==> config.mk <==
export PLATFORM = asap7
export DESIGN_NAME = led_count_bank
export DESIGN_NICKNAME = d
export VERILOG_FILES = /design/src/rtl/led_count_pkg.sv /design/src/rtl/led_count_chan.sv /design/src/rtl/led_count_bank.sv
export SDC_FILE = /design/constraint.sdc
export NUM_CORES = 1
export LEC_CHECK = 0
export ABC_AREA = 1
export BUFFER_PORTS_ARGS = -buffer_cell BUFx2_ASAP7_75t_R
export CAP_MARGIN = 10
export CELL_PAD_IN_SITES_DETAIL_PLACEMENT = 0
export CELL_PAD_IN_SITES_GLOBAL_PLACEMENT = 1
export CORE_MARGIN = 1.5
export CORE_UTILIZATION = 50
export CORNER = BC
export DETAILED_ROUTE_END_ITERATION = 8
export PLACE_DENSITY_LB_ADDON = 0.1
export REMOVE_ABC_BUFFERS = 1
export SETUP_SLACK_MARGIN = 15.0
export SLEW_MARGIN = 10
export SYNTH_ARGS = -nofsm -noshare
export SYNTH_HDL_FRONTEND = slang
export SYNTH_SLANG_ARGS = --single-unit
==> constraint.sdc <==
# times in ps, capacitances in fF
create_clock -name CLK -period 988 [get_ports CLK]
set_input_delay 49.4 -clock CLK [delete_from_list [all_inputs] [get_ports CLK]]
set_output_delay 49.4 -clock CLK [all_outputs]
set_load 2 [all_outputs]
==> src/rtl/led_count_pkg.sv <==
// Shared types and helpers for the LED counter bank: channel mode encoding
// and the load channel-select width.
package led_count_pkg;

    localparam int MODE_W = 2;

    typedef enum logic [MODE_W-1:0] {
        HOLD   = 2'b00,
        UP     = 2'b01,
        DOWN   = 2'b10,
        BOUNCE = 2'b11
    } mode_t;

    // Width of a channel index; a single-channel bank still gets one select bit.
    function automatic int sel_w(input int n);
        return (n > 1) ? $clog2(n) : 1;
    endfunction

endpackage

==> src/rtl/led_count_chan.sv <==
// One counter channel: up/down/bounce counter with direction flag, wrap
// detection, and the registered LED field / wrap pulse taken from it.
module led_count_chan import led_count_pkg::*; #(
    parameter int CNT_W   = 32,
    parameter int LED_W   = 8,
    parameter int LED_LSB = 16
) (
    input  logic             CLK,
    input  logic             RST,
    input  logic             en,
    input  mode_t            mode,
    input  logic             load,
    input  logic [CNT_W-1:0] load_value,
    output logic [LED_W-1:0] led,
    output logic             wrap
);

    localparam logic [CNT_W-1:0] MAX = {CNT_W{1'b1}};
    localparam logic [CNT_W-1:0] ONE = CNT_W'(1);

    logic [CNT_W-1:0] cnt;
    logic [CNT_W-1:0] cnt_nxt;
    logic             dir_down;
    logic             dir_nxt;
    logic             wrap_evt;
    logic             wrap_nxt;

    always_comb begin
        cnt_nxt  = cnt;
        dir_nxt  = dir_down;
        wrap_nxt = 1'b0;
        if (load) begin
            cnt_nxt = load_value;
            dir_nxt = 1'b0;
        end else if (en) begin
            case (mode)
                UP: begin
                    cnt_nxt  = cnt + ONE;
                    wrap_nxt = (cnt == MAX);
                end
                DOWN: begin
                    cnt_nxt  = cnt - ONE;
                    wrap_nxt = (cnt == '0);
                end
                BOUNCE: begin
                    // Reverse at the rails without overshooting them.
                    if (!dir_down) begin
                        if (cnt == MAX) begin
                            cnt_nxt  = cnt - ONE;
                            dir_nxt  = 1'b1;
                            wrap_nxt = 1'b1;
                        end else begin
                            cnt_nxt = cnt + ONE;
                        end
                    end else begin
                        if (cnt == '0) begin
                            cnt_nxt  = ONE;
                            dir_nxt  = 1'b0;
                            wrap_nxt = 1'b1;
                        end else begin
                            cnt_nxt = cnt - ONE;
                        end
                    end
                end
                default: ;
            endcase
        end
    end

    // wrap_evt lines up with the counter; wrap lines up with the LED field.
    always_ff @(posedge CLK or posedge RST) begin
        if (RST) begin
            cnt      <= '0;
            dir_down <= 1'b0;
            wrap_evt <= 1'b0;
            led      <= '0;
            wrap     <= 1'b0;
        end else begin
            cnt      <= cnt_nxt;
            dir_down <= dir_nxt;
            wrap_evt <= wrap_nxt;
            led      <= cnt[LED_LSB +: LED_W];
            wrap     <= wrap_evt;
        end
    end

endmodule

==> src/rtl/led_count_bank.sv <==
// Bank of NUM_CH LED counters with a shared load port and optional PWM
// brightness ramp (enabled by defining LED_COUNT_BANK_PWM_EN).
module led_count_bank import led_count_pkg::*; #(
    parameter int NUM_CH  = 4,
    parameter int CNT_W   = 32,
    parameter int LED_W   = 8,
    parameter int LED_LSB = 16
) (
    input  logic                       CLK,
    input  logic                       RST,
    input  logic [NUM_CH-1:0]          enable,
    input  logic [MODE_W*NUM_CH-1:0]   mode,
    input  logic                       load_valid,
    input  logic [sel_w(NUM_CH)-1:0]   load_ch,
    input  logic [CNT_W-1:0]           load_value,
    output logic                       load_ready,
    output logic [NUM_CH*LED_W-1:0]    led,
    output logic [NUM_CH-1:0]          wrap,
    output logic [NUM_CH-1:0]          pwm
);

    if (NUM_CH < 1 || NUM_CH > 16) begin : g_bad_num_ch
        $error("led_count_bank: NUM_CH must be 1..16");
    end
    if (CNT_W < 8 || CNT_W > 32) begin : g_bad_cnt_w
        $error("led_count_bank: CNT_W must be 8..32");
    end
    if (LED_LSB + LED_W > CNT_W) begin : g_bad_led_field
        $error("led_count_bank: LED field exceeds counter width");
    end

    // Handshake: a load transfers on a rising edge where load_valid and
    // load_ready are both high; load_ready then drops for exactly one cycle.
    // Out-of-range load_ch values complete the handshake but touch nothing.
    logic load_fire;
    assign load_fire = load_valid && load_ready;

    always_ff @(posedge CLK or posedge RST) begin
        if (RST) load_ready <= 1'b0;
        else     load_ready <= !load_fire;
    end

    for (genvar i = 0; i < NUM_CH; i++) begin : g_ch
        led_count_chan #(
            .CNT_W   (CNT_W),
            .LED_W   (LED_W),
            .LED_LSB (LED_LSB)
        ) u_chan (
            .CLK        (CLK),
            .RST        (RST),
            .en         (enable[i]),
            .mode       (mode_t'(mode[i*MODE_W +: MODE_W])),
            .load       (load_fire && (32'(load_ch) == i)),
            .load_value (load_value),
            .led        (led[i*LED_W +: LED_W]),
            .wrap       (wrap[i])
        );
    end

`ifdef LED_COUNT_BANK_PWM_EN
    localparam logic [LED_W-1:0] RAMP_STEP = LED_W'(1);

    logic [LED_W-1:0] ramp;

    always_ff @(posedge CLK or posedge RST) begin
        if (RST) begin
            ramp <= '0;
            pwm  <= '0;
        end else begin
            ramp <= ramp + RAMP_STEP;
            for (int i = 0; i < NUM_CH; i++) begin
                pwm[i] <= (ramp < led[i*LED_W +: LED_W]);
            end
        end
    end
`else
    assign pwm = '0;
`endif

endmodule

; Word-level counts from Yosys, hierarchy flattened
; Cells that the tools add are included.
[totals]
ff_bits = 173
latch_bits = 0
ram_bits = 0
romBits = 0
mem_count = 0
[op_classes]
addsub = 8
n_mul = 0
n_div = 0
order_cmp = 0
eq_ne = 19
shift = 0
n_mux = 68
bitwise = 0
n_reduce_logical = 31
[ops]
columns = cell, n
row1 = $mux W32, 20
row2 = $pmux W32 S3, 4
row3 = $add A32 B1 Y32 const B, 4
row4 = $eq A32 B32 Y1 const B, 4
row5 = $logic_not A32 Y1, 4
row6 = $sub A32 B1 Y32 const B, 4
row7 = $mux W1, 40
row8 = $eq A2 B2 Y1 const B, 10
row9 = $reduce_and A2 Y1, 8
row10 = $reduce_bool A2 Y1, 8
row11 = $reduce_bool A4 Y1, 4
row12 = $pmux W1 S3, 4
row13 = $eq A2 B1 Y1 const B, 5
row14 = $logic_and A1 B1 Y1, 5
row15 = $logic_not A2 Y1, 1
row16 = $logic_not A1 Y1, 1

; Longest topological paths before layout
; Gate-level depths: netlist of the first run.
[logic_depth]
word_depth = 6
mapped_depth = 14
mapped_depth_nobuf = 11

; Cells and area by module
; From an unflattened synthesis of the first run, not the netlist that was laid out.
[hier_totals]
hier_cells = 2121
hier_area_um2 = 258.285
[by_module_without_submodules]
columns = module, n_inst, cells_each, area_each_um2
row1 = led_count_chan at g_ch[0].u_chan ..., 3, 522, 63.685
row2 = led_count_chan at g_ch[3].u_chan, 1, 535, 65.406
row3 = led_count_bank, 1, 20, 1.822

; Worst setup path after synthesis of the first run
; OpenSTA, ideal clock, no wires.
[synth_timing]
kind = register to register
startpoint = register g_ch[0].u_chan.cnt[0]
endpoint = register g_ch[0].u_chan.cnt[3]
setup_ps = 15.0
arrival_time_ps = 249.8
setup_slack_ps = 723.2
path_stages_with_launch = 14
period_less_slack_ps = 264.8
cell_sequence = DFFASRHQNx1 -> NAND2x2 -> NOR2x2 -> NAND2x2 -> NOR2x2 -> NAND2x2 -> NOR2x2 -> NAND2x2 -> NOR2x2 -> AOI21x1 -> BUFx6f -> BUFx12f -> AOI21x1 -> OAI21x1
[synth_between]
elab_chain_len = 6
[synth_rtl]
columns = element, line_no
row1 = start: declaration, led_count_chan.sv:21  ; logic [CNT_W-1:0] cnt;
row2 = start signal: assignment, led_count_chan.sv:79  ; cnt <= cnt_nxt;
row3 = $add A32 B1 Y32 (tied with other cells), "led_count_chan.sv:38, led_count_chan.sv:53"
row4 = $mux W32 (on tied branches), "led_count_chan.sv:48, led_count_chan.sv:56"
row5 = $mux W32, led_count_chan.sv:47  ; if (!dir_down) begin
row6 = $pmux W32 S3 *, led_count_chan.sv:36  ; case (mode)
row7 = $mux W32 *, led_count_chan.sv:35  ; end else if (en) begin
row8 = $mux W32 *, led_count_chan.sv:32  ; if (load) begin
; Mark *: on every way between the ends. The rest lies on a longest branch, timed or not. The select of a mux whose other input is x is not followed.
; A chain may end at the register's enable or synchronous reset.

; Worst setup path in the final report of the first run
[layout_timing]
startpoint = register load_ready
endpoint = register g_ch[0].u_chan.cnt[27]
[layout_between]
elab_chain_len = 4
[layout_rtl]
columns = element, line_no
row1 = start: declaration, led_count_bank.sv:16  ; output logic load_ready,
row2 = start signal: assignment, led_count_bank.sv:40  ; else load_ready <= !load_fire;
row3 = $logic_and A1 B1 Y1 *, led_count_bank.sv:36  ; assign load_fire = load_valid && load_ready;
row4 = $logic_and A1 B1 Y1 *, led_count_bank.sv:53  ; .load (load_fire && (32'(load_ch) == i)),
row5 = $reduce_bool A4 Y1 (no source line) / $reduce_bool A2 Y1 (equally long branches), n/a
row6 = $reduce_and A2 Y1 (no source line), n/a
; Mark *: on every way between the ends. The rest lies on a longest branch, timed or not.

==> impl_metrics.csv, run 1 <==
group,metric,value,unit
run,maxCapViolCount,0,
final_layout,final_area,270.2,um^2
clock_network,cts_tree,"built",
clock_network,clk_pin_slew,12,ps
sta,fin_crit_sh,0.4908,
detailed_routing,drc,0,
floorplan,initial_core_util,0.5066,
final_layout,syn_to_final_growth,7.482,%
logic_synthesis,syn_area_per_cell,0.1213,um^2
detailed_routing,wl_m2,2.434,mm
floorplan,coreArea,496.2,um^2
logic_synthesis,synth_top_area_cell,"DFFASRHQNx1",
sta,fin_tns_setup,0,ps
global_routing,grt_pass1_wl,9.067,mm
final_layout,layout.cells.non_filler,2417,
critical_path,cp_cell_sequence,"NOR2x1, AND2x2, INVx1, NAND2x1, INVx1, BUFx3, AO32x1, INVx1, OAI21x1",
logic_synthesis,synth_area,251.4,um^2
critical_path,crit_slowest_cell,"INVx1",
logic_synthesis,synth_ff_type,"DFFASRHQNx1",
clock_network,insertion_delay,65,ps
final_layout,layout_commonest_cell,"NAND2x1",
sta,setup_viol,0,
clock_network,cts_root_buf,"BUFx8",
sta,slew_headroom,0.3616,
floorplan,die_x,25.42,um
floorplan,ios,90,
detailed_routing,via_per_inst,7.542,
final_layout,drive_above_1_share,0.1873,
detailed_routing,drtIter0Drc,260,
floorplan,fp.dieH,25.42,um
final_layout,final_cell_mix,"NAND2x1 (303), OAI21x1 (274), INVx1 (260), NOR2x1 (203)",
critical_path,cp-end-kind,"flop",
global_routing,grt_usage,0.1128,
detailed_routing,dr.pass1.iters,4,
logic_synthesis,ys_top_cells_by_area,"DFFASRHQNx1 (26%), OAI21x1 (13%), NAND2x1 (11%), XOR2x2 (9.6%), NOR2x1 (7.1%)",
logic_synthesis,yosysSeqAreaShare,0.2609,
placement,dp_slack,500.1,ps
clock_network,htreeDepth,4,
detailed_routing,routed_wl,5.971,mm
critical_path,worstSetupStartpointType,"flop",
floorplan,rows,82,
sta,drv_slew,0,
placement,place.gp.congestion,0.5659,
logic_synthesis,synth_top_area_share,0.2609,
sta,skew,7.495,ps
pwr,irDropWorstVdd,1818,uV
global_routing,grt_pass1_vias,16331,
detailed_routing,wl_per_cell,2.470,um
placement,portBuffers,85,
critical_path,cpPeakStageDelay,89,ps
logic_synthesis,ys_seq_elements,173,
final_layout,fin_util,0.5445,
critical_path,crit_buf_inv,4,
final_layout,antenna_cells,0,
critical_path,path_max_fanout,49,
global_routing,grt_overflow,0,
outcome,outcome,"finished, final reports clean",
critical_path,cp.arrival,542,ps
pwr,power_density,5790,nW/um^2
final_layout,layout.nets,2289,
sta,setup_slack,503.1,ps
clock_network,cts_buffer_depth,2,
sta,rsz0062_at_grt,"false",
critical_path,cp_top_family,"buffers and inverters",
floorplan,dieArea,646.3,um^2
global_routing,grt_max_degree,125,
logic_synthesis,synthArstFlopShare,1.000,
sta,hold_violations,0,
sta,period_needed,484.9,ps
pwr,p_leak,142.2,nW
logic_synthesis,syn_inst,2072,
critical_path,worstSetupPathType,"reg2reg",
logic_synthesis,synth_cell_types,39,
placement,dp_hpwl,4.306,mm
detailed_routing,drtAntennaViolNets,0,
clock_network,cts_buffers,17,
logic_synthesis,yosys_warnings,1,
clock_network,numClockSinks,173,
detailed_routing,m3WireLength,2.892,mm
sta,fmax,2062,MHz
sta,tightest_slew,204.3,ps
placement,dp_cells,2375,
clock_network,cts_setup_buffers,0,
critical_path,crit_top_cell,"INVx1",
detailed_routing,via_count,18230,
critical_path,cp_data_required_time,1045,ps
min_path,holdCritPathClass,"in2reg",
detailed_routing,m4_length,495,um
placement,placed_cell_area,261.9,um^2
## stage by stage
step / hold WS (ps) / total power [W]
detailed placement: 31.45 / 0.001240
global route: 0.3005 / 0.001619
global placement: 31.08 / 0.001228
floorplan: 30.83 / 0.001145
CTS: 0.5003 / 0.001569
finish: 4.390 / 0.001564
## area by class of cell
cell class / instances / area (um^2)
Inverter: 267 / 11.80
Multi-Input combinational cell: 1493 / 163.2
Timing Repair Buffer: 111 / 9.579
Fill cell: 2756 / 226.0
Clock inverter: 6 / 0.5103
Clock buffer: 26 / 7.013
Tie cell: 177 / 7.742
Tap cell: 164 / 4.782
Sequential cell: 173 / 65.58
## registers in the layout, summed over array words and instances, names as in the netlist
signal and cells:
load_ready 1, g_ch.u_chan.wrap_evt 4, g_ch.u_chan.wrap 4, g_ch.u_chan.dir_down 4
g_ch.u_chan.led 32, g_ch.u_chan.cnt 128
## cell usage after synthesis (3+ instances only)
library cell / number
NOR2x1: 203
DFFASRHQNx1: 173
XOR2x2: 151
INVx1: 262
INVx2: 5
OA21x2: 34
AO32x1: 3
AOI22x1: 23
AND4x1: 13
NAND3x1: 40
OA211x2: 5
AND3x1: 44
AO221x1: 3
BUFx4f: 3
XNOR2x2: 4
OAI22x1: 12
AO21x1: 139
NAND2x1: 303
OR4x1: 10
OR2x2: 13
AOI21x1: 136
NAND2x2: 10
BUFx3: 19
OAI21x1: 274
NOR3x1: 14
BUFx2: 111
AND2x2: 36
NOR2x2: 15
## worst reg2reg max path: cells and delay by family, from the launching register on
family,cells,stage delay (ps)
flip-flops,1,44
AND/OR/NAND/NOR,3,135
buffers and inverters,4,248
AO/OA/AOI/OAI,2,52
## metal layers
layer | vias up | track usage | part of all wire
M3 | 869 | 0.2248 | 0.48
M1 | 6816 | - | -
M6 | 0 | 0 | 0
M4 | 99 | 0.02691 | 0.083
M2 | 10446 | 0.2717 | 0.41
M7 | - | 0 | 0
M5 | 0 | 0.02699 | 0.025
## final timing paths
| path | from | end | slack [ps] | depth (start not counted) |
|---|---|---|---|---|
| setup / recovery | load_ready | g_ch[0].u_chan.cnt[27] | 503 | 9 |
| hold / removal | load_value[19] | g_ch[3].u_chan.cnt[19] | 4 | 3 |
| setup reg to reg | load_ready | g_ch[0].u_chan.cnt[27] | 503 | 9 |
| hold reg to reg | g_ch[2].u_chan.wrap_evt | g_ch[2].u_chan.wrap | 31 | 1 |
| max in group asynchronous | RST | g_ch[3].u_chan.cnt[28] | 850 | 3 |
| min in group asynchronous | RST | g_ch[1].u_chan.led[5] | 10 | 2 |
## where the power goes
group          switching (W)  total (W)  internal (W)
sequential          0.000132   0.000453      0.000320
clock               0.000120   0.000326      0.000205
combinational       0.000439   0.000786      0.000347
total               0.000691    0.00156      0.000873
## timing repair
action	in CTS	in global routing
hold buffers	9	1
setup endpoints to repair	0	0
gates resized for setup	0	0
hold endpoints to repair	9	1
## logic make-up after synthesis
logic type,share of synthesized area
AOI/OAI and AO/OA,0.2800
xor gates and xnor gates,0.09889
buffers and inverters,0.08961
DFF,0.2609
other,0.0003480
and+or+nand+nor,0.2702
Note: power is estimated with default switching activity, not from simulation.
==> inputs of run 2 (changes only) <==
--- a/config.mk
+++ b/config.mk
@@ -11,7 +11,7 @@
 export CELL_PAD_IN_SITES_DETAIL_PLACEMENT = 0
 export CELL_PAD_IN_SITES_GLOBAL_PLACEMENT = 1
 export CORE_MARGIN = 1.5
-export CORE_UTILIZATION = 50
+export CORE_UTILIZATION = 45
 export CORNER = BC
 export DETAILED_ROUTE_END_ITERATION = 8
 export PLACE_DENSITY_LB_ADDON = 0.1
==> constraint.sdc (replaced) <==
# times in ps, capacitances in fF
create_clock -name CLK -period 420 [get_ports CLK]
set_input_delay 21 -clock CLK [delete_from_list [all_inputs] [get_ports CLK]]
set_output_delay 21 -clock CLK [all_outputs]
set_load 2 [all_outputs]
==> impl_metrics.csv, run 2 (synthesized netlist as in run 1, its figures left out) <==
group,metric,value,unit
clock_network,clk_pin_slew,15,ps
detailed_routing,m3WireLength,3.074,mm
final_layout,top_regs,"g_ch.u_chan.cnt: 128 flops, g_ch.u_chan.led: 32 flops",
sta,setup_viol,0,
sta,slew_headroom,0.4379,
critical_path,startpoint,"g_ch[3].u_chan.cnt[13]",
critical_path,cp.arrival,384,ps
detailed_routing,wl_m2,2.596,mm
floorplan,dieArea,709.4,um^2
final_layout,syn_to_final_growth,10.18,%
critical_path,worstReg2RegStart,"g_ch[3].u_chan.cnt[13]",
detailed_routing,dr.pass1.iters,4,
global_routing,grt_overflow,0,
floorplan,rows,87,
final_layout,layout.cells.non_filler,2522,
critical_path,worstSetupPathType,"reg2reg",
detailed_routing,drtIter0Drc,273,
sta,hold_violations,0,
placement,place.gp.congestion,0.5625,
pwr,p_leak,145.8,nW
pwr,irDropWorstVdd,3934,uV
global_routing,grt_usage,0.1081,
placement,dp_cells,2392,
global_routing,grt_pass1_vias,16792,
critical_path,cp-end-kind,"flop",
global_routing,grt_pass1_wl,9.522,mm
final_layout,drive_above_1_share,0.2206,
sta,rsz0062_at_grt,"false",
clock_network,cts_buffers,17,
sta,fin_crit_sh,0.8003,
sta,period_needed,336.1,ps
placement,dp_hpwl,4.386,mm
sta,tightest_slew,179.9,ps
clock_network,cts_root_buf,"BUFx8",
sta,skew,8.373,ps
critical_path,cp_data_required_time,468,ps
critical_path,worstSetupStartpointType,"flop",
placement,dp_slack,91.91,ps
detailed_routing,drtAntennaViolNets,0,
final_layout,largest_reg_flops,128,
placement,portBuffers,85,
detailed_routing,via_per_inst,7.419,
min_path,holdCritPathClass,"in2async",
detailed_routing,drc,0,
floorplan,die_x,26.63,um
clock_network,numClockSinks,173,
floorplan,coreArea,554.3,um^2
detailed_routing,m4_length,479,um
clock_network,insertion_delay,66,ps
sta,setup_slack,83.87,ps
critical_path,reg2regPathDepth,12,
critical_path,endpoint,"g_ch[3].u_chan.cnt[29]",
sta,fmax,2975,MHz
final_layout,layout_commonest_cell,"NAND2x1",
pwr,power_density,13190,nW/um^2
final_layout,antenna_cells,0,
floorplan,initial_core_util,0.4535,
clock_network,htreeDepth,4,
clock_network,cts_tree,"built",
detailed_routing,wl_per_cell,2.485,um
final_layout,max_flop_register,"g_ch.u_chan.cnt",
critical_path,regToRegSetupSlack,84,ps
critical_path,path_max_fanout,17,
clock_network,post_cts_resize_count,0,
detailed_routing,routed_wl,6.267,mm
final_layout,final_cell_mix,"NAND2x1 (303), OAI21x1 (274), INVx1 (259), NOR2x1 (203), BUFx2 (183)",
outcome,outcome,"finished, final reports clean",
floorplan,fp.dieH,26.63,um
run,maxCapViolCount,0,
floorplan,ios,90,
critical_path,reg2reg_to,"g_ch[3].u_chan.cnt[29]",
sta,drv_slew,0,
final_layout,layout.nets,2384,
clock_network,cts_setup_buffers,0,
detailed_routing,via_count,18710,
clock_network,cts_buffer_depth,2,
global_routing,grt_max_degree,77,
==> run 2: final cells by class <==
class | instances | area, um^2
Inverter | 267 | 11.81
Timing Repair Buffer | 206 | 15.82
Multi-Input combinational cell | 1493 | 163.2
Clock buffer | 19 | 5.657
Sequential cell | 173 | 65.58
Tie cell | 177 | 7.742
Fill cell | 3141 | 277.3
Tap cell | 174 | 5.074
Clock inverter | 13 | 2.114
==> run 2: worst min-delay path by stage <==
stage	slack [ps]	endpoint	cells past startpoint	start
5_1_grt	0.4	g_ch[2].u_chan.cnt[28]	5	load_value[28]
2_1_floorplan	23	g_ch[1].u_chan.cnt[21]	2	load_value[21]
3_3_place_gp	31	g_ch[2].u_chan.wrap	1	g_ch[2].u_chan.wrap_evt
4_1_cts	0.02	g_ch[2].u_chan.cnt[18]	4	load_value[18]
3_5_place_dp	31	g_ch[2].u_chan.wrap	1	g_ch[2].u_chan.wrap_evt
6_report	2	g_ch[1].u_chan.led[5]	5	RST
==> run 2: per-layer routing <==
metal	part of all wire	global-route usage	vias to the layer above
M7	0	0	-
M6	0	0	0
M5	0.019	0.02119	0
M4	0.076	0.02322	81
M3	0.49	0.2168	794
M2	0.41	0.2651	10829
M1	-	-	7006
==> run 2: what timing repair did <==
action                                  4_1_cts  5_1_grt
endpoints found under the hold margin       100        1
endpoints found under the setup margin        0        0
hold buffers                                 97        1
==> run 2: where the power goes <==
| part | internal [W] | switching [W] |
|---|---|---|
| Combinational | 0.000826 | 0.00104 |
| Clock | 0.000409 | 0.000311 |
| Sequential | 0.000753 | 0.000312 |
==> run 2: stage by stage <==
step	area [um^2]	TNS (ps)	power [W]	hold slack, ps	utilization
floorplan	248.3	-326.7	0.002693	23.00	-
global placement	261.9	0	0.002894	31.27	0.4725
detailed placement	262.1	0	0.002906	31.29	0.4728
CTS	276.9	0	0.003665	0.01585	0.4995
global route	277.0	0	0.003792	0.3820	0.4997
finish	277.0	0	0.003653	2.452	0.4997
==> run 2: critical path, stage by stage (launching register included) <==
cell         delay [ps]
DFFASRHQNx1          67
NOR2x1               29
NAND2x1              21
NOR2x2               17
NAND2x2              23
OAI21x1              14
NAND2x2              31
INVx2                44
OAI21x1              21
OAI21x1               9
BUFx2                15
NAND2x1               7
BUFx2                14
==> inputs of run 3 (changes only) <==
--- a/config.mk
+++ b/config.mk
@@ -11,7 +11,7 @@
 export CELL_PAD_IN_SITES_DETAIL_PLACEMENT = 0
 export CELL_PAD_IN_SITES_GLOBAL_PLACEMENT = 1
 export CORE_MARGIN = 1.5
-export CORE_UTILIZATION = 45
+export CORE_UTILIZATION = 50
 export CORNER = BC
 export DETAILED_ROUTE_END_ITERATION = 8
 export PLACE_DENSITY_LB_ADDON = 0.1
==> constraint.sdc (replaced) <==
# times in ps, capacitances in fF
create_clock -name CLK -period 320 [get_ports CLK]
set_input_delay 16 -clock CLK [delete_from_list [all_inputs] [get_ports CLK]]
set_output_delay 16 -clock CLK [all_outputs]
set_load 2 [all_outputs]
==> impl_metrics.csv, run 3 (synthesized netlist as in run 1, its figures left out) <==
group,metric,value,unit
outcome,outcome,"finished, final reports clean",
min_path,holdCritPathClass,"in2reg",
run,maxCapViolCount,0,
sta,rsz0062_at_grt,"true",
detailed_routing,dr.pass1.iters,4,
global_routing,grt_pass1_vias,16982,
final_layout,layout_commonest_cell,"NAND2x1",
sta,slew_headroom,0.5626,
pwr,power_frac_seq,0.279,
floorplan,coreArea,496.2,um^2
global_routing,grt_overflow,0,
critical_path,path_max_fanout,30,
pwr,irDropWorstVdd,5845,uV
critical_path,worstSetupPathType,"reg2reg",
clock_network,cts_buffer_depth,2,
final_layout,top_regs,"g_ch.u_chan.cnt: 128 flops, g_ch.u_chan.led: 32 flops",
sta,setup_slack,24.77,ps
sta,setup_viol,0,
critical_path,cp.arrival,342,ps
global_routing,grt_usage,0.1176,
critical_path,crit_slowest_cell,"DFFASRHQNx1",
floorplan,fp.dieH,25.42,um
pwr,switching_share,0.4435,
pwr,p_leak,150.5,nW
final_layout,layout.nets,2429,
pwr,power_density,17450,nW/um^2
sta,drv_slew,0,
floorplan,initial_core_util,0.5066,
placement,dp_slack,31.87,ps
critical_path,cp_data_required_time,367,ps
clock_network,cts_buffers,17,
clock_network,cts_root_buf,"BUFx8",
floorplan,rows,82,
pwr,pwr-share-comb,0.520,
final_layout,fin_util,0.5652,
pwr,power_frac_clock,0.202,
clock_network,cts_tree,"built",
clock_network,clk_pin_slew,13,ps
floorplan,die_x,25.42,um
final_layout,largest_reg_flops,128,
sta,fmax,3387,MHz
clock_network,insertion_delay,63,ps
detailed_routing,via_per_inst,7.414,
critical_path,cp-end-kind,"flop",
detailed_routing,drc,0,
pwr,power_switching,0.002170,W
critical_path,cp_cell_sequence,"INVx1, NOR3x2, NAND2x2, NOR2x2, NAND3x1, OAI21x1, AOI21x1, BUFx6f, AOI21x1, OAI21x1, BUFx2",
sta,hold_violations,0,
sta,period_needed,295.2,ps
global_routing,grt_pass1_wl,9.484,mm
detailed_routing,drtIter0Drc,257,
final_layout,max_flop_register,"g_ch.u_chan.cnt",
critical_path,worstSetupStartpointType,"flop",
sta,tightest_slew,140.0,ps
placement,dp_hpwl,4.403,mm
critical_path,cpPeakStageDelay,56,ps
sta,timing.hold.ws,3.449,ps
global_routing,grt_max_degree,54,
placement,place.gp.congestion,0.5592,
final_layout,syn_to_final_growth,11.56,%
final_layout,nFillCells,2798,
detailed_routing,drtAntennaViolNets,0,
final_layout,final_cell_mix,"NAND2x1 (301), OAI21x1 (274), INVx1 (259), NOR2x1 (203), BUFx2 (201)",
sta,skew,6.193,ps
placement,portBuffers,85,
critical_path,cp_top_family,"simple AND/OR/NAND/NOR gates",
pwr,intPower,0.002722,W
floorplan,ios,90,
floorplan,dieArea,646.3,um^2
clock_network,htreeDepth,4,
detailed_routing,wl_per_cell,2.444,um
detailed_routing,routed_wl,6.249,mm
detailed_routing,via_count,18958,
clock_network,numClockSinks,173,
final_layout,drive_above_1_share,0.2361,
final_layout,antenna_cells,0,
critical_path,crit_buf_inv,3,
sta,fin_crit_sh,0.9226,
-- run 3: cell count changes in the layout (fill, tap and decap cells not counted), sizes merged --
cell,change
INV,-2
CKINVDC,-4
BUF,+51
-- run 3: area by class of cell --
class | count | area [um^2] | area share
clock buffer | 25 | 6.736 | 0.02402
clock inverter | 7 | 0.5832 | 0.002080
inverter | 267 | 11.81 | 0.04211
multi-input combinational | 1493 | 163.3 | 0.5823
sequential | 173 | 65.58 | 0.2339
tap | 164 | 4.782 | 0.01705
tie | 177 | 7.742 | 0.02761
timing repair buffer | 251 | 19.90 | 0.07097
-- run 3: layer usage --
layer	GRT usage	vias to the layer above	wire, um
M7	0	-	0
M5	0.02364	0	121
M3	0.2376	985	3074
M6	0	0	0
M2	0.2820	10788	2451
M4	0.02924	89	602
M1	-	7096	-
-- run 3: worst register-to-register path: cells and delay by family (launching register included) --
| kind | cells | stage delay [ps] |
|---|---|---|
| buffers and inverters | 3 | 70 |
| AND/OR/NAND/NOR | 4 | 89 |
| AO/OA/AOI/OAI | 4 | 65 |
| flip-flops | 1 | 56 |
-- run 3: per-stage QoR --
step	cells	setup TNS [ps]	area, um^2	total power (W)
5_1_grt	2557	0	280.4	0.005064
3_3_place_gp	2406	0	264.2	0.003816
3_5_place_dp	2406	0	264.2	0.003840
2_1_floorplan	2110	-13989	248.3	0.003535
4_1_cts	2551	0	279.8	0.004883
6_report	2557	0	280.4	0.004892
-- run 3: what timing repair did --
action / in CTS / in global routing
gates resized for setup: 0 / 4
endpoints found under the setup margin: 0 / 22
setup buffers: 0 / 5
hold buffers: 113 / 1
hold endpoints to repair: 150 / 1
-- run 3: power by group through the flow --
| stage | Sequential (W) | Combinational (W) | Clock, W |
|---|---|---|---|
| 3_3_place_gp | 0.00137 | 0.00244 | 0 |
| 2_1_floorplan | 0.00136 | 0.00217 | 0 |
| 5_1_grt | 0.00138 | 0.00266 | 0.00103 |
| 3_5_place_dp | 0.00137 | 0.00247 | 0 |
| 4_1_cts | 0.00136 | 0.00252 | 0.000996 |
| 6_report | 0.00136 | 0.00254 | 0.000987 |
-- run 3: path summary, 6_finish.rpt --
path,end,start,cells past startpoint,slack (ps)
worst min register to register,g_ch[3].u_chan.wrap,g_ch[3].u_chan.wrap_evt,1,30
worst max-delay path,g_ch[2].u_chan.cnt[16],g_ch[2].u_chan.cnt[2],11,25
worst max register to register,g_ch[2].u_chan.cnt[16],g_ch[2].u_chan.cnt[2],11,25
max in group asynchronous,g_ch[3].u_chan.wrap,RST,5,226
worst min-delay path,g_ch[0].u_chan.cnt[9],load_value[9],5,3
min in group asynchronous,g_ch[1].u_chan.cnt[21],RST,4,5
